<file path="src/rtl/divider_sched.sv">
// divider_sched: round-robin scheduler that time-shares one combinational,
// multicycle-constrained divider among NREQ requesters.
//
// Ports:
//   clk, rst                     clock, synchronous active-high reset
//   req[NREQ]                    per-requester request level
//   req_dividend / req_divisor   packed operands, requester i in slice i
//   gnt[NREQ]                    one-hot grant (combinational, IDLE only)
//   busy                         high whenever not IDLE
//   div_dividend / div_divisor   registered operands to the shared divider
//   div_quotient / div_remainder divider results
//   valid_out                    one-cycle result strobe
//   id_out                       requester that owns the result
//   quotient_out / remainder_out registered results, held after the strobe
//   dbz_out                      divide-by-zero flag for the result
module divider_sched #(
  parameter int DIVIDEND = 16,
  parameter int DIVISOR  = 8,
  parameter int NREQ     = 4,
  parameter int LAT      = 2,
  localparam int IDW     = $clog2(NREQ)
) (
  input  logic                     clk,
  input  logic                     rst,
  input  logic [NREQ-1:0]          req,
  input  logic [NREQ*DIVIDEND-1:0] req_dividend,
  input  logic [NREQ*DIVISOR-1:0]  req_divisor,
  output logic [NREQ-1:0]          gnt,
  output logic                     busy,
  output logic [DIVIDEND-1:0]      div_dividend,
  output logic [DIVISOR-1:0]       div_divisor,
  input  logic [DIVIDEND-1:0]      div_quotient,
  input  logic [DIVISOR-1:0]       div_remainder,
  output logic                     valid_out,
  output logic [IDW-1:0]           id_out,
  output logic [DIVIDEND-1:0]      quotient_out,
  output logic [DIVISOR-1:0]       remainder_out,
  output logic                     dbz_out
);

  localparam int CW = (LAT > 1) ? $clog2(LAT) : 1;

  typedef enum logic [1:0] {IDLE, BUSY, DONE} state_e;

  state_e              state_q, state_d;
  logic [IDW-1:0]      ptr_q, ptr_d;
  logic [IDW-1:0]      id_q, id_d;
  logic [IDW-1:0]      id_out_q, id_out_d;
  logic [CW-1:0]       cnt_q, cnt_d;
  logic [DIVIDEND-1:0] dd_q, dd_d;
  logic [DIVISOR-1:0]  dv_q, dv_d;
  logic [DIVIDEND-1:0] quot_q, quot_d;
  logic [DIVISOR-1:0]  rem_q, rem_d;
  logic                dbz_q, dbz_d;

  logic                found;
  logic [IDW-1:0]      gnt_idx;
  int                  j;
  logic [DIVIDEND-1:0] sel_dividend;
  logic [DIVISOR-1:0]  sel_divisor;

  // Round-robin search starting at ptr_q, wrapping past NREQ-1.
  always_comb begin
    found   = 1'b0;
    gnt_idx = '0;
    gnt     = '0;
    j       = 0;
    if (state_q == IDLE && !rst) begin
      for (int k = 0; k < NREQ; k++) begin
        j = int'(ptr_q) + k;
        if (j >= NREQ) j = j - NREQ;
        if (!found && req[j]) begin
          found   = 1'b1;
          gnt_idx = IDW'(j);
        end
      end
    end
    if (found) gnt[gnt_idx] = 1'b1;
  end

  assign sel_dividend = req_dividend[int'(gnt_idx)*DIVIDEND +: DIVIDEND];
  assign sel_divisor  = req_divisor[int'(gnt_idx)*DIVISOR +: DIVISOR];

  always_comb begin
    state_d  = state_q;
    ptr_d    = ptr_q;
    id_d     = id_q;
    id_out_d = id_out_q;
    cnt_d    = cnt_q;
    dd_d     = dd_q;
    dv_d     = dv_q;
    quot_d   = quot_q;
    rem_d    = rem_q;
    dbz_d    = dbz_q;
    case (state_q)
      IDLE: begin
        if (found) begin
          dd_d  = sel_dividend;
          dv_d  = sel_divisor;
          id_d  = gnt_idx;
          ptr_d = (gnt_idx == IDW'(NREQ-1)) ? '0 : gnt_idx + IDW'(1);
          if (sel_divisor == '0) begin
            // Zero divisor: skip the divider, result is ready next cycle.
            quot_d   = '1;
            rem_d    = '0;
            dbz_d    = 1'b1;
            id_out_d = gnt_idx;
            state_d  = DONE;
          end else begin
            cnt_d   = CW'(LAT-1);
            state_d = BUSY;
          end
        end
      end
      BUSY: begin
        // Operands have now been stable for LAT cycles.
        if (cnt_q == '0) begin
          quot_d   = div_quotient;
          rem_d    = div_remainder;
          dbz_d    = 1'b0;
          id_out_d = id_q;
          state_d  = DONE;
        end else begin
          cnt_d = cnt_q - CW'(1);
        end
      end
      DONE:    state_d = IDLE;
      default: state_d = IDLE;
    endcase
  end

  always_ff @(posedge clk) begin
    if (rst) begin
      state_q  <= IDLE;
      ptr_q    <= '0;
      id_q     <= '0;
      id_out_q <= '0;
      cnt_q    <= '0;
      dd_q     <= '0;
      dv_q     <= '0;
      quot_q   <= '0;
      rem_q    <= '0;
      dbz_q    <= 1'b0;
    end else begin
      state_q  <= state_d;
      ptr_q    <= ptr_d;
      id_q     <= id_d;
      id_out_q <= id_out_d;
      cnt_q    <= cnt_d;
      dd_q     <= dd_d;
      dv_q     <= dv_d;
      quot_q   <= quot_d;
      rem_q    <= rem_d;
      dbz_q    <= dbz_d;
    end
  end

  assign busy          = (state_q != IDLE);
  assign valid_out     = (state_q == DONE);
  assign div_dividend  = dd_q;
  assign div_divisor   = dv_q;
  assign id_out        = id_out_q;
  assign quotient_out  = quot_q;
  assign remainder_out = rem_q;
  assign dbz_out       = dbz_q;

endmodule
</file>
<file path="config.mk">
export PLATFORM = ihp-sg13g2
export DESIGN_NAME = divider_sched
export DESIGN_NICKNAME = d
export VERILOG_FILES = /design/src/rtl/divider_sched.sv
export SDC_FILE = /design/constraint.sdc
export NUM_CORES = 1
export LEC_CHECK = 0
export BUFFER_PORTS_ARGS = -buffer_cell sg13g2_buf_4
export CAP_MARGIN = 20
export CORE_ASPECT_RATIO = 0.75
export CORE_MARGIN = 30
export CORE_UTILIZATION = 34
export DETAILED_ROUTE_END_ITERATION = 10
export PLACE_DENSITY_LB_ADDON = 0.3
export SLEW_MARGIN = 15
export SYNTH_ARGS = -nofsm -noshare
export SYNTH_HDL_FRONTEND = slang
export SYNTH_SLANG_ARGS = --single-unit
</file>
<file path="constraint.sdc">
create_clock -name clk -period 4.3 [get_ports clk]
set_clock_uncertainty 0.1 [all_clocks]
set_input_delay 0.43 -clock clk [delete_from_list [all_inputs] [get_ports clk]]
set_output_delay 0.43 -clock clk [all_outputs]
set_load 0.05 [all_outputs]
</file>
<file path="ihp-sg13g2_excerpts/config.mk">
# Excerpt of ihp-sg13g2/config.mk
# The design's config.mk overrides what is set with ?=.
export DONT_USE_CELLS += \
sg13g2_lgcp_1 \
sg13g2_sighold \
sg13g2_slgcp_1 \
sg13g2_dfrbp_2
export IO_PLACER_V ?= Metal2
export IO_PLACER_H ?= Metal3
export CORE_MARGIN ?= 17.5
export PLACE_DENSITY ?= 0.65
export MIN_ROUTING_LAYER    ?= Metal2
export MAX_ROUTING_LAYER    ?= Metal5
</file>
<file path="ihp-sg13g2_excerpts/tech.lef">
# Excerpt of ihp-sg13g2/lef/sg13g2_tech.lef
LAYER Metal1
  TYPE ROUTING ;
  DIRECTION HORIZONTAL ;
  PITCH 0.42 ;
  WIDTH 0.16 ;
END Metal1
LAYER Metal2
  TYPE ROUTING ;
  DIRECTION VERTICAL ;
  PITCH 0.48 ;
  WIDTH 0.20 ;
END Metal2
LAYER Metal3
  TYPE ROUTING ;
  DIRECTION HORIZONTAL ;
  PITCH 0.42 ;
  WIDTH 0.20 ;
END Metal3
LAYER Metal4
  TYPE ROUTING ;
  DIRECTION VERTICAL ;
  PITCH 0.48 ;
  WIDTH 0.20 ;
END Metal4
LAYER Metal5
  TYPE ROUTING ;
  DIRECTION HORIZONTAL ;
  PITCH 0.42 ;
  WIDTH 0.20 ;
END Metal5
# Excerpt of ihp-sg13g2/lef/sg13g2_stdcell.lef
SITE CoreSite
  CLASS CORE ;
  SIZE 0.48 BY 3.78 ;
END CoreSite
</file>
<file path="ihp-sg13g2_excerpts/setRC.tcl">
# Excerpt of ihp-sg13g2/setRC.tcl
# kohm/um and pF/um, for estimates until the routed wires are extracted.
set_layer_rc -layer Metal2 -resistance 2.53519E-03 -capacitance 1.69121E-04
set_layer_rc -layer Metal3 -resistance 1.54329E-03 -capacitance 1.82832E-04
set_layer_rc -layer Metal4 -resistance 6.31424E-04 -capacitance 1.66454E-04
set_layer_rc -layer Metal5 -resistance 6.84051E-04 -capacitance 8.57431E-05
set_wire_rc -signal -resistance 2.07259E-03 -capacitance 1.73072E-04
set_wire_rc -clock -resistance 2.48603E-03 -capacitance 1.44812E-04
</file>
<file path="ihp-sg13g2_excerpts/cells.lib">
/* Excerpt of the cell library that the flow read, with its values unchanged. Cells: for some kinds
   of gate, the type with the most instances after synthesis of the first run. Some cells of the
   worst setup path after layout of the first run are included. Some of that path's arcs have their
   delay table, in full. Further tables are examples, with their first few index points only. Other
   cells, attributes and tables are omitted. */
/* ihp-sg13g2/lib/sg13g2_stdcell_typ_1p20V_25C.lib */
library (sg13g2_stdcell_typ_1p20V_25C) {
  delay_model : table_lookup;
  capacitive_load_unit (1,pf);
  leakage_power_unit : "1pW";
  time_unit : "1ns";
  voltage_unit : "1V";
  nom_temperature : 25;
  nom_voltage : 1.2;
  operating_conditions (sg13g2_stdcell_typ_1p20V_25C) {
    process : 1;
    temperature : 25;
    voltage : 1.2;
  }
  power_lut_template (POWER_7x7ds1) {
    variable_1 : input_transition_time;
    variable_2 : total_output_net_capacitance;
  }
  lu_table_template (TIMING_DELAY_7x7ds1) {
    variable_1 : input_net_transition;
    variable_2 : total_output_net_capacitance;
  }
  power_lut_template (passive_POWER_7x1ds1) {
    variable_1 : input_transition_time;
  }
  cell (sg13g2_a21oi_1) {
    area : 9.072;
    cell_leakage_power : 114.477;
    pin (Y) {
      direction : "output";
      function : "!((A1*A2)+B1)";
      max_capacitance : 0.3;
    }
    pin (A1) {
      direction : "input";
      capacitance : 0.00301392;
      rise_capacitance : 0.00298592;
      fall_capacitance : 0.00304192;
    }
    pin (A2) {
      direction : "input";
      capacitance : 0.00304949;
      rise_capacitance : 0.00309582;
      fall_capacitance : 0.00300316;
    }
    pin (B1) {
      direction : "input";
      capacitance : 0.00287829;
      rise_capacitance : 0.0029488;
      fall_capacitance : 0.00280779;
    }
  }
  cell (sg13g2_dfrbpq_1) {
    area : 48.9888;
    cell_leakage_power : 510.516;
    pin (Q) {
      direction : "output";
      function : "IQ";
      max_capacitance : 0.3;
      timing () {
        related_pin : "CLK";
        timing_sense : non_unate;
        timing_type : rising_edge;
        cell_fall (TIMING_DELAY_7x7ds1) {
          index_1 ("0.0186, 0.0966, 0.174, 0.3294, 0.6408, 1.263, 2.5074");
          index_2 ("0.001, 0.0234, 0.039, 0.0648, 0.108, 0.18, 0.3");
          values ( \
            "0.154285, 0.209118, 0.243731, 0.300859, 0.396453, 0.555453, 0.820278", \
            "0.191894, 0.246853, 0.281603, 0.338701, 0.434144, 0.593605, 0.857955", \
            "0.217177, 0.272107, 0.306819, 0.363899, 0.459339, 0.618299, 0.883161", \
            "0.253708, 0.308658, 0.343414, 0.400468, 0.495945, 0.654813, 0.919667", \
            "0.304544, 0.359502, 0.394272, 0.451322, 0.546755, 0.705678, 0.97054", \
            "0.373717, 0.428682, 0.463415, 0.520528, 0.615938, 0.774976, 1.03977", \
            "0.460282, 0.51517, 0.549932, 0.607023, 0.702482, 0.861511, 1.12629" \
          );
        }
      }
    }
    pin (CLK) {
      direction : "input";
      capacitance : 0.00276968;
      rise_capacitance : 0.00296935;
      fall_capacitance : 0.00253673;
      internal_power () {
        rise_power (passive_POWER_7x1ds1) {
          index_1 ("0.0186, 0.0966, 0.174");
          values ( \
            "0.0110468, 0.0106605, 0.0106869" \
          );
        }
      }
    }
    pin (D) {
      direction : "input";
      capacitance : 0.00141962;
      rise_capacitance : 0.00140953;
      fall_capacitance : 0.00142972;
    }
    pin (RESET_B) {
      direction : "input";
      capacitance : 0.00508666;
      rise_capacitance : 0.00509659;
      fall_capacitance : 0.00507838;
    }
    ff (IQ,IQN) {
      clear : "RESET_B'";
      clocked_on : "CLK";
      next_state : "D";
    }
  }
  cell (sg13g2_nand4_1) {
    area : 10.8864;
    pin (Y) {
      direction : "output";
      function : "!(A*B*C*D)";
      max_capacitance : 0.3;
      timing () {
        related_pin : "C";
        timing_sense : negative_unate;
        timing_type : combinational;
        cell_fall (TIMING_DELAY_7x7ds1) {
          index_1 ("0.0186, 0.0966, 0.174, 0.3294, 0.6408, 1.263, 2.5074");
          index_2 ("0.001, 0.0234, 0.039, 0.0648, 0.108, 0.18, 0.3");
          values ( \
            "0.0791897, 0.257114, 0.379621, 0.581898, 0.920276, 1.48483, 2.42468", \
            "0.10484, 0.287102, 0.410026, 0.612881, 0.951772, 1.51633, 2.45636", \
            "0.122763, 0.31317, 0.436788, 0.639716, 0.978718, 1.5433, 2.48382", \
            "0.149237, 0.359991, 0.487556, 0.692292, 1.03187, 1.59691, 2.53813", \
            "0.184844, 0.43981, 0.57861, 0.793643, 1.13878, 1.70466, 2.64554", \
            "0.231357, 0.56474, 0.728882, 0.968928, 1.3381, 1.91894, 2.86522", \
            "0.305536, 0.750595, 0.96008, 1.24848, 1.67121, 2.30329, 3.28792" \
          );
        }
      }
    }
    pin (A) {
      direction : "input";
      capacitance : 0.00287103;
      rise_capacitance : 0.00290247;
      fall_capacitance : 0.00283958;
    }
    pin (B) {
      direction : "input";
      capacitance : 0.00301034;
      rise_capacitance : 0.00310698;
      fall_capacitance : 0.00291369;
    }
    pin (C) {
      direction : "input";
      capacitance : 0.00302907;
      rise_capacitance : 0.00313842;
      fall_capacitance : 0.00291972;
    }
    pin (D) {
      direction : "input";
      capacitance : 0.00299934;
      rise_capacitance : 0.00312127;
      fall_capacitance : 0.00287742;
    }
  }
  cell (sg13g2_nor2_1) {
    area : 7.2576;
    cell_leakage_power : 82.9235;
    pin (Y) {
      direction : "output";
      function : "!(A+B)";
      max_capacitance : 0.3;
    }
    pin (A) {
      direction : "input";
      capacitance : 0.00304068;
      rise_capacitance : 0.00301218;
      fall_capacitance : 0.00306918;
    }
    pin (B) {
      direction : "input";
      capacitance : 0.00291906;
      rise_capacitance : 0.00299277;
      fall_capacitance : 0.00284534;
    }
  }
  cell (sg13g2_nor2b_2) {
    area : 12.7008;
    pin (Y) {
      direction : "output";
      function : "!(A+!B_N)";
      max_capacitance : 0.6;
      timing () {
        related_pin : "B_N";
        timing_sense : positive_unate;
        timing_type : combinational;
        cell_fall (TIMING_DELAY_7x7ds1) {
          index_1 ("0.0186, 0.0966, 0.174, 0.3294, 0.6408, 1.263, 2.5074");
          index_2 ("0.001, 0.0468, 0.078, 0.1296, 0.216, 0.36, 0.6");
          values ( \
            "0.0700496, 0.129777, 0.165906, 0.225027, 0.323606, 0.48757, 0.760409", \
            "0.10684, 0.167617, 0.203814, 0.262942, 0.361491, 0.525297, 0.798196", \
            "0.131482, 0.193655, 0.229943, 0.288948, 0.387458, 0.551188, 0.823979", \
            "0.167015, 0.232196, 0.268586, 0.327501, 0.425947, 0.58955, 0.86224", \
            "0.215332, 0.287361, 0.323522, 0.382323, 0.480558, 0.643812, 0.916196", \
            "0.274089, 0.357559, 0.395418, 0.454866, 0.552959, 0.715062, 0.986886", \
            "0.34411, 0.448151, 0.490401, 0.55192, 0.649445, 0.813403, 1.08365" \
          );
        }
      }
    }
    pin (A) {
      direction : "input";
      capacitance : 0.00567165;
      rise_capacitance : 0.00582798;
      fall_capacitance : 0.00551533;
    }
    pin (B_N) {
      direction : "input";
      capacitance : 0.00268047;
      rise_capacitance : 0.00272502;
      fall_capacitance : 0.00263592;
    }
  }
  cell (sg13g2_o21ai_1) {
    area : 9.072;
    cell_leakage_power : 126.64;
    pin (Y) {
      direction : "output";
      function : "!((A1+A2)*B1)";
      max_capacitance : 0.3;
      internal_power () {
        related_pin : "B1";
        rise_power (POWER_7x7ds1) {
          index_1 ("0.0186, 0.0966, 0.174");
          index_2 ("0.001, 0.0234");
          values ( \
            "0.00172614, 0.00224959", \
            "0.00156982, 0.00200902", \
            "0.00172095, 0.00186158" \
          );
        }
      }
    }
    pin (A1) {
      direction : "input";
      capacitance : 0.00337155;
      rise_capacitance : 0.00346418;
      fall_capacitance : 0.00327892;
    }
    pin (A2) {
      direction : "input";
      capacitance : 0.0033406;
      rise_capacitance : 0.00352754;
      fall_capacitance : 0.00315366;
    }
    pin (B1) {
      direction : "input";
      capacitance : 0.00320963;
      rise_capacitance : 0.00329962;
      fall_capacitance : 0.00311964;
    }
  }
}
</file>
# The excerpt's cells in the synthesized netlist of the first run

Cells by type:

| cell type                     | count | area of all instances (sq um) |
|---|---|---|
| dfrbpq_1                      | 58    | 2841.4 |
| o21ai_1                       | 52    | 471.7 |
| a21oi_1                       | 41    | 372.0 |
| nor2_1                        | 38    | 275.8 |
| nand4_1                       | 7     | 76.2 |
| nor2b_2                       | 1     | 12.7 |
| types not in the excerpt (29) | 292   | 3135.9 |
| total                         | 489   | 7185.6 |

# Slew, load and delay along the final worst setup path of the first run

Extracted parasitics: loads include the wires, and delays are computed at the effective capacitance, not at the whole load.

Path type: flip-flop to flip-flop
Launch clock arrival: 0.2851 ns

Arcs:

| cell type | pins     | edge in and out | wire delay to the input (ns) | input slew (ns) | output load (pF) | cell delay (ns) | output arrival (ns) |
|---|---|---|---|---|---|---|---|
| dfrbpq_1  | CLK -> Q | rise -> fall    | 0.0000                       | 0.0262          | 0.0435           | 0.2564          | 0.5416 |
| nor2b_2   | B_N -> Y | fall -> fall    | 0.0011                       | 0.1382          | 0.0081           | 0.1296          | 0.6722 |
| a22oi_1   | A2 -> Y  | fall -> rise    | 0.0001                       | 0.0330          | 0.0284           | 0.2269          | 0.8992 |
| buf_1     | A -> X   | rise -> rise    | 0.0004                       | 0.2648          | 0.0161           | 0.1669          | 1.0665 |
| buf_1     | A -> X   | rise -> rise    | 0.0001                       | 0.0775          | 0.0194           | 0.1291          | 1.1956 |
| buf_1     | A -> X   | rise -> rise    | 0.0002                       | 0.0870          | 0.0366           | 0.1816          | 1.3775 |
| a21oi_2   | A1 -> Y  | rise -> fall    | 0.0005                       | 0.1546          | 0.0037           | 0.0840          | 1.4620 |
| o21ai_1   | A2 -> Y  | fall -> rise    | 0.0000                       | 0.0541          | 0.0085           | 0.1256          | 1.5876 |
| nand4_1   | C -> Y   | rise -> fall    | 0.0001                       | 0.1185          | 0.0114           | 0.1957          | 1.7834 |
| or4_1     | A -> X   | fall -> fall    | 0.0001                       | 0.1636          | 0.0312           | 0.3367          | 2.1202 |
| buf_1     | A -> X   | fall -> fall    | 0.0008                       | 0.1277          | 0.0392           | 0.1855          | 2.3065 |
| buf_1     | A -> X   | fall -> fall    | 0.0010                       | 0.1270          | 0.0465           | 0.2016          | 2.5090 |
| buf_1     | A -> X   | fall -> fall    | 0.0011                       | 0.1490          | 0.0422           | 0.1982          | 2.7084 |
| a21oi_1   | A1 -> Y  | fall -> rise    | 0.0010                       | 0.1362          | 0.0027           | 0.0907          | 2.8001 |

Data arrival time: 2.8001 ns
Data required time: 4.3702 ns
Slack: 1.5702 ns

==> results of run 1 <==
-- synthesized netlist by cell type (12+ instances only) --
library cell,number,area [um2]
nor3_1,14,127
nand2b_1,15,136
nand2_1,35,254
buf_1,26,189
dfrbpq_1,58,2840
nor2b_1,20,181
nor2_1,38,276
a22oi_1,32,347
a21oi_1,41,372
o21ai_1,52,472
mux2_1,34,617
a21oi_2,12,174
inv_1,37,201
-- area by class of cell --
cell class	count	area, um2
Fill cell	1195	10000
Multi-Input combinational cell	346	3610
Timing Repair Buffer	231	3000
Sequential cell	58	2840
Clock buffer	17	749
Tie cell	58	421
Inverter	39	220
Clock inverter	6	32.7
-- worst min-delay path by stage --
stage | to | cells after the start | slack (ns) | startpoint
after floorplan | id_q[1] | 2 | 0.19 | id_q[1]
after global placement | div_divisor[4] | 2 | 0.20 | div_divisor[4]
after detailed placement | div_divisor[1] | 2 | 0.20 | div_divisor[1]
after CTS | div_divisor[4] | 2 | 0.21 | div_divisor[4]
after global routing | div_divisor[5] | 2 | 0.22 | div_divisor[5]
final | div_divisor[5] | 2 | 0.21 | div_divisor[5]
-- logic make-up (layout without fill, tap and decap cells) --
group	count (synthesis)	count (layout)	synth area share, %
buffers and inverters	84	293	10.2
AOI/OAI and AO/OA	148	148	21.0
and+or+nand+nor	164	164	20.6
other	1	58	0.101
DFF	58	58	39.5
muxes	34	34	8.59
-- cell usage in the layout, fill, tap and decap left out, types with 2 or more instances in the layout --
| cell | n |
|---|---|
| and4_1 | 5 |
| dfrbpq_1 | 58 |
| nor3_1 | 14 |
| nand4_1 | 7 |
| nor2_1 | 38 |
| tiehi | 58 |
| a221oi_1 | 3 |
| nand3b_1 | 4 |
| buf_4 | 182 |
| nand3_1 | 4 |
| and2_1 | 5 |
| buf_16 | 16 |
| a21o_1 | 8 |
| nor2_2 | 2 |
| a21oi_1 | 41 |
| nand2_1 | 35 |
| inv_1 | 43 |
| or3_1 | 2 |
| nor2b_1 | 20 |
| a22oi_1 | 32 |
| buf_1 | 49 |
| a21oi_2 | 12 |
| nand2b_1 | 15 |
| or4_1 | 2 |
| mux2_1 | 34 |
| and3_1 | 7 |
| o21ai_1 | 52 |
-- power groups by stage --
stage	clock network [W]	registers [W]	logic, W
global route	0.000803	0.00102	0.00112
global placement	0	0.00101	0.00103
detailed placement	0	0.00101	0.00104
CTS	0.000779	0.00101	0.00105
floorplan	0	0.00119	0.000520
finish	0.000764	0.00101	0.00104
-- tightest hold or removal path, cell delays in order (launching register included) --
cell and delay, ns:
dfrbpq_1 0.18, nand3b_1 0.05, nand2b_1 0.05
-- flip-flops by register name, summed over array words and instances (netlist names) --
register	count
id_out	2
id_q	2
cnt_q	1
dbz_out	1
div_dividend	16
div_divisor	8
state_q	2
remainder_out	8
ptr_q	2
quotient_out	16
-- per-layer routing --
metal	vias up	share of wire, %
Metal1	2204	-
Metal2	1910	55
Metal3	43	44
Metal4	0	1.4
Metal5	-	0
-- through the flow --
| stage | hold slack (ns) | utilization (%) | instances | total power, W | instance area [um2] |
|---|---|---|---|---|---|
| floorplan | 0.192 | - | 546 | 0.00171 | 7600 |
| global placement | 0.200 | 48.3 | 732 | 0.00203 | 10100 |
| detailed placement | 0.197 | 48.3 | 732 | 0.00205 | 10100 |
| CTS | 0.211 | 52.0 | 755 | 0.00283 | 10900 |
| global route | 0.221 | 52.0 | 755 | 0.00295 | 10900 |
| finish | 0.209 | 52.0 | 755 | 0.00281 | 10900 |
==> impl_metrics.ini, run 1 <==
[outcome]
status = finished, violations left
violations = max-fanout violations

[worst_setup_path]
required_ns = 4.37
crit_end = quotient_out[3]
slowest_delay_ns = 0.34
cp_slowest_cell = or4_1
worstSetupEndpointType = register
arrival_ns = 2.80
crit_type = reg2reg
rr_worst_depth = 13
crit_top_cell = buf_1
reg2reg_from = ptr_q[1]
crit_path_start_kind = register
critPathMaxFanout = 8
path_buf_inv = 6
cp-startpoint = ptr_q[1]
r2r-end = quotient_out[3]
ff2ff_setup_slack_ns = 1.57
cp_cell_sequence = nor2b_2 -> a22oi_1 -> buf_1 -> buf_1 -> buf_1 -> a21oi_2 -> o21ai_1 -> nand4_1 -> or4_1 -> buf_1 -> buf_1 -> buf_1 -> a21oi_1
path_delay_family = buffers and inverters
worst-path-stages = 13

[sta]
worst-slew-pin-transition_ns = 0.466
slew_viol_final = 0
period_minus_slack_ns = 2.73
drv_fanout = 1
finalHoldViolCount = 0
finalWorstSetupSlack_ns = 1.57
rsz0062_at_grt = false
layout_worst_path_cycle_share_pct = 63.5
tns_ns = 0
slew_headroom_pct = 81.4
setup_violations = 0
max_freq_mhz = 366

[worst_hold_path]
min-delay-path-class = reg2reg

[global_route]
grt_max_degree = 17
grtUsageTotal_pct = 6.90
grt_pass1_wl_um = 32300
groute.layer.metal4.usage_pct = 0.200
grt_overflow = 0
grt_util_metal3_pct = 10.8
grt.busiest_layer = Metal2
antenna_found_initial = 0
grt_pass1_vias = 4396
grt_util_metal2_pct = 17.4

[floorplanning]
start_util_pct = 34.4
core_um2 = 20900
io_pins = 183
dieArea_um2 = 42400
taps = 0
fp.dieW_um = 228
placementRows = 33
die_h_um = 186

[clock_tree]
clock_latency_ns = 0.29
cts_setup_buffers = 0
cts_buffers = 17
cts_resized = 0
clk_pin_slew_ns = 0.03
cts_tree = done
htree_levels = 4
clkSinkCount = 58
cts.path.max_buffers = 2
cts-root-buf = buf_8
cts_hold_repair.buffers = 0

[place]
dp_worst_setup_slack_ns = 1.38
place_congestion = 0.603
portBuffers = 182
hpwl_um = 18700

[synthesis]
avgSynthCellArea_um2 = 14.7
ys_seq_area_share_pct = 39.5
synth_area_um2 = 7190
syn_inst = 489
synth.distinct_cells = 35
ys_ff_latch = 58
ys.flop_type = dfrbpq_1
synth_warnings = 1

[route]
drt_iter0_drc = 227
drc = 0
drtAntennaViolNets = 0
wl_metal2_um = 11900
wl_per_cell_um = 28.9
dr.pass1.iters = 4
wl_metal4_um = 315
metal3_length_um = 9570
vias_per_cell = 5.51
routed_wl_um = 21800
vias = 4157

[final_layout]
syn_to_final_growth_pct = 51.2
drive_gt1_share_pct = 28.9
finalNetCount = 877
antennaDiodeCount = 0

[power_and_ir_drop]
pwr-share-clk_pct = 27.2
ir_worst_vdd_mv = 5.48
cellPowerDensity_nw_per_um2 = 258
leakagePower_nw = 716
seq_power_share_pct = 35.8
p_int_w = 0.00191
p_sw_share_pct = 32.0
power.switching_w = 0.000900
pwr-share-comb_pct = 37.0

[run]
drv_cap = 0
Power figures use the tool's default switching activity.
==> run 2, diff against run 1 <==
==> constraint.sdc (replaced) <==
create_clock -name clk -period 2.32 [get_ports clk]
set_clock_uncertainty 0.1 [all_clocks]
set_input_delay 0.232 -clock clk [delete_from_list [all_inputs] [get_ports clk]]
set_output_delay 0.232 -clock clk [all_outputs]
set_load 0.05 [all_outputs]
==> impl_metrics.ini, run 2 (synthesis gave the netlist of run 1 again) <==
[final_layout]
antennaDiodeCount = 0
layout.cells.most_common = buf_4
finalNetCount = 886
layout_common_cells = 182 x buf_4, 58 x dfrbpq_1, 58 x tiehi
instances_no_fill = 764
drive_gt1_share_pct = 29.1
syn_to_final_growth_pct = 52.2

[route]
wl_metal4_um = 270
routed_wl_um = 21800
wl_per_cell_um = 28.5
metal3_length_um = 9540
drtAntennaViolNets = 0
vias_per_cell = 5.48
vias = 4189
drc = 0
drt_iter0_drc = 205
wl_metal2_um = 12000
dr.pass1.iters = 4

[clock_tree]
cts_buffers = 17
clock_latency_ns = 0.29
clk_pin_slew_ns = 0.03
cts.path.max_buffers = 2
cts-root-buf = buf_8
cts_tree = done
cts_resized = 0
htree_levels = 4
clkSinkCount = 58

[sta]
rsz0062_at_grt = false
setup_violations = 0
period_minus_slack_ns = 2.13
finalHoldViolCount = 0
layout_worst_path_cycle_share_pct = 91.7
tns_ns = 0
finalWorstSetupSlack_ns = 0.193
worst-slew-pin-transition_ns = 0.353
slew_viol_final = 0
drv_fanout = 1
slew_headroom_pct = 85.9
max_freq_mhz = 470

[worst_setup_path]
crit_type = reg2reg
r2r-end = remainder_out[4]
worstSetupEndpointType = register
required_ns = 2.39
arrival_ns = 2.20
critPathMaxFanout = 8
reg2reg_from = ptr_q[1]
rr_worst_depth = 9
ff2ff_setup_slack_ns = 0.19
crit_path_start_kind = register

[place]
hpwl_um = 18900
place_inst = 738
place_congestion = 0.599
portBuffers = 182
dp_worst_setup_slack_ns = 0.0762

[outcome]
status = finished, violations left
violations = max-fanout violations

[floorplanning]
taps = 0
start_util_pct = 34.4
dieArea_um2 = 42400
placementRows = 33
die_h_um = 186
io_pins = 183
core_um2 = 20900
fp.dieW_um = 228

[worst_hold_path]
min-delay-path-class = in2reg
min_from = rst
holdPathEnd = id_q[1]
min_path_cells = 2

[global_route]
grt_overflow = 0
grt_pass1_wl_um = 32200
grt_max_degree = 17
antenna_found_initial = 0
grt_pass1_vias = 4492
grtUsageTotal_pct = 6.86

[power_and_ir_drop]
ir_worst_vdd_mv = 10.5
cellPowerDensity_nw_per_um2 = 478
leakagePower_nw = 713

[run]
drv_cap = 0
==> run 2: power by group <==
part           switching [W]  internal, W  total (W)
Sequential          0.000139      0.00173    0.00187
Combinational        0.00116     0.000787    0.00195
Clock               0.000379      0.00104    0.00142
==> run 2: critical path, cell delays in order (launching register included) <==
cell	delay [ns]
dfrbpq_1	0.28
nor2b_2	0.17
a22oi_1	0.16
buf_1	0.16
and4_1	0.12
a22oi_1	0.14
nand4_1	0.21
or4_1	0.36
buf_1	0.19
a21o_1	0.13
==> run 2: final cells by class <==
cell class                      count  area (um2)
Sequential cell                    58        2840
Clock inverter                      6        32.7
Timing Repair Buffer              240        3070
Multi-Input combinational cell    346        3610
Inverter                           39         220
Clock buffer                       17         749
Tie cell                           58         421
Fill cell                        1182        9960
==> run 2: repair_timing <==
action | CTS | global route
setup buffers | 0 | 3
endpoints found under the setup margin | 0 | 23
hold buffers | 0 | 0
==> run 2: how the worst max path moves through the flow <==
stage / startpoint / end / slack [ns] / cells past startpoint
2_1_floorplan: req[0] / ptr_q[1] / 0.50 / 9
3_3_place_gp: req[0] / remainder_out[5] / 0.13 / 10
3_5_place_dp: req[0] / remainder_out[6] / 0.08 / 10
4_1_cts: ptr_q[1] / remainder_out[6] / 0.11 / 9
5_1_grt: ptr_q[1] / quotient_out[4] / 0.04 / 9
6_report: ptr_q[1] / remainder_out[4] / 0.19 / 9
==> run 2: stage by stage <==
step	total power [W]	hold slack (ns)	instance area, um2	utilization, %
after floorplan	0.00316	0.192	7600	-
after global placement	0.00378	0.199	10100	48.5
after detailed placement	0.00383	0.197	10100	48.5
after CTS	0.00527	0.0169	10900	52.2
after global routing	0.00548	0.0115	10900	52.4
final	0.00523	0.0221	10900	52.4
==> run 2: routing by layer <==
metal	vias to the layer above	GRT usage, %	share of wire (%)
Metal1	2220	-	-
Metal2	1891	17.4	55
Metal3	78	10.8	44
Metal4	0	0	1.2
Metal5	-	0	0
==> run 3, diff against run 2 <==
--- a/config.mk
+++ b/config.mk
@@ -8,7 +8,7 @@
 export BUFFER_PORTS_ARGS = -buffer_cell sg13g2_buf_4
 export CAP_MARGIN = 20
 export CORE_ASPECT_RATIO = 0.75
-export CORE_MARGIN = 30
+export CORE_MARGIN = 18
 export CORE_UTILIZATION = 34
 export DETAILED_ROUTE_END_ITERATION = 10
 export PLACE_DENSITY_LB_ADDON = 0.3
==> impl_metrics.ini, run 3 (synthesis gave the netlist of run 1 again) <==
[place]
dpl-instance-area_um2 = 10200
portBuffers = 182
dp_worst_setup_slack_ns = 0.132
place_congestion = 0.557
hpwl_um = 16800

[sta]
tns_ns = 0
drv_fanout = 1
layout_worst_path_cycle_share_pct = 91.3
rsz0062_at_grt = false
period_minus_slack_ns = 2.12
slew_viol_final = 0
finalWorstSetupSlack_ns = 0.201
worst-slew-pin-transition_ns = 0.456
finalHoldViolCount = 0
slew_headroom_pct = 81.8
setup_violations = 0
max_freq_mhz = 472

[global_route]
grt_overflow = 0
grtUsageTotal_pct = 8.20
grt_max_degree = 17
grt_pass1_vias = 4387
grt_pass1_wl_um = 30800
antenna_found_initial = 0

[final_layout]
drive_gt1_share_pct = 29.0
antennaDiodeCount = 0
syn_to_final_growth_pct = 52.8
finalNetCount = 888
layout.cells.most_common = buf_4
layout_common_cells = 182 x buf_4, 58 x dfrbpq_1, 58 x tiehi
final_area_um2 = 11000
fillCellCount = 1195

[route]
dr.pass1.iters = 5
vias = 4157
drtAntennaViolNets = 0
wl_per_cell_um = 25.9
drc = 0
vias_per_cell = 5.43
drt_iter0_drc = 226
routed_wl_um = 19900

[worst_setup_path]
cp_slowest_cell = dfrbpq_1
crit_type = reg2reg
cp_cell_sequence = inv_4 -> a221oi_1 -> buf_8 -> buf_1 -> a21oi_1 -> o21ai_1 -> nand4_1 -> or4_1 -> buf_8 -> buf_1 -> a21o_1
rr_worst_depth = 11
worstSetupEndpointType = register
required_ns = 2.39
critPathMaxFanout = 8
reg2reg_from = ptr_q[1]
r2r-end = remainder_out[4]
slowest_delay_ns = 0.27
crit_path_start_kind = register
arrival_ns = 2.19
ff2ff_setup_slack_ns = 0.20

[worst_hold_path]
min-delay-path-class = in2reg
min_path_cells = 5
min_from = div_quotient[15]
holdPathEnd = quotient_out[15]

[clock_tree]
cts_tree = done
cts_resized = 0
cts.path.max_buffers = 2
clock_latency_ns = 0.29
cts-root-buf = buf_8
cts_buffers = 17
clk_pin_slew_ns = 0.03
htree_levels = 4
clkSinkCount = 58

[floorplanning]
dieArea_um2 = 33000
fp.dieW_um = 204
taps = 0
start_util_pct = 34.4
placementRows = 33
core_um2 = 20900
die_h_um = 162
io_pins = 183

[outcome]
status = finished, violations left
violations = max-fanout violations

[run]
drv_cap = 0

[power_and_ir_drop]
leakagePower_nw = 711
ir_worst_vdd_mv = 6.23
cellPowerDensity_nw_per_um2 = 476
==> run 3: worst max path at each step <==
stage,start,end,cells past startpoint
finish,ptr_q[1],remainder_out[4],11
global route,ptr_q[1],quotient_out[15],11
CTS,ptr_q[1],state_q[1],10
detailed placement,req[0],state_q[1],11
global placement,req[0],state_q[1],11
floorplan,req[0],ptr_q[1],9
==> run 3: power by group <==
group,internal [W],switching [W]
Sequential,0.00173,0.000139
Combinational,0.000794,0.00114
Clock,0.00104,0.000387
==> run 3: per-layer routing <==
metal   track usage [%]  wire [um]
Metal3             12.9       8610
Metal5                0         18
Metal2             20.9      10900
Metal4                0        388
==> run 3: area by class of cell <==
class | count | area (um2) | area share (%)
Clock inverter | 6 | 32.7 | 0.297
Tie cell | 58 | 421 | 3.83
Sequential cell | 58 | 2840 | 25.9
Multi-Input combinational cell | 346 | 3610 | 32.8
Inverter | 39 | 220 | 2.00
Clock buffer | 17 | 749 | 6.82
Timing Repair Buffer | 242 | 3110 | 28.3
==> run 3: per-stage QoR <==
stage	instances	utilization, %	total power [W]	hold slack [ns]
2_1_floorplan	546	-	0.00316	0.192
3_3_place_gp	742	48.7	0.00378	0.209
3_5_place_dp	742	48.7	0.00381	0.197
4_1_cts	765	52.5	0.00526	0.0597
5_1_grt	766	52.6	0.00549	0.0746
6_report	766	52.6	0.00523	0.0867
==> run 3: worst max-delay path, delay by kind of cell, from the launching register on <==
| kind | cells | cell delay, ns |
|---|---|---|
| compound gates | 4 | 0.58 |
| buf+inv | 5 | 0.58 |
| simple gates | 2 | 0.48 |
| flops | 1 | 0.27 |
==> run 3: what timing repair did <==
item	4_1_cts	5_1_grt
hold buffers	0	0
endpoints found under the hold margin	0	0
setup buffers	0	1
endpoints found under the setup margin	0	7
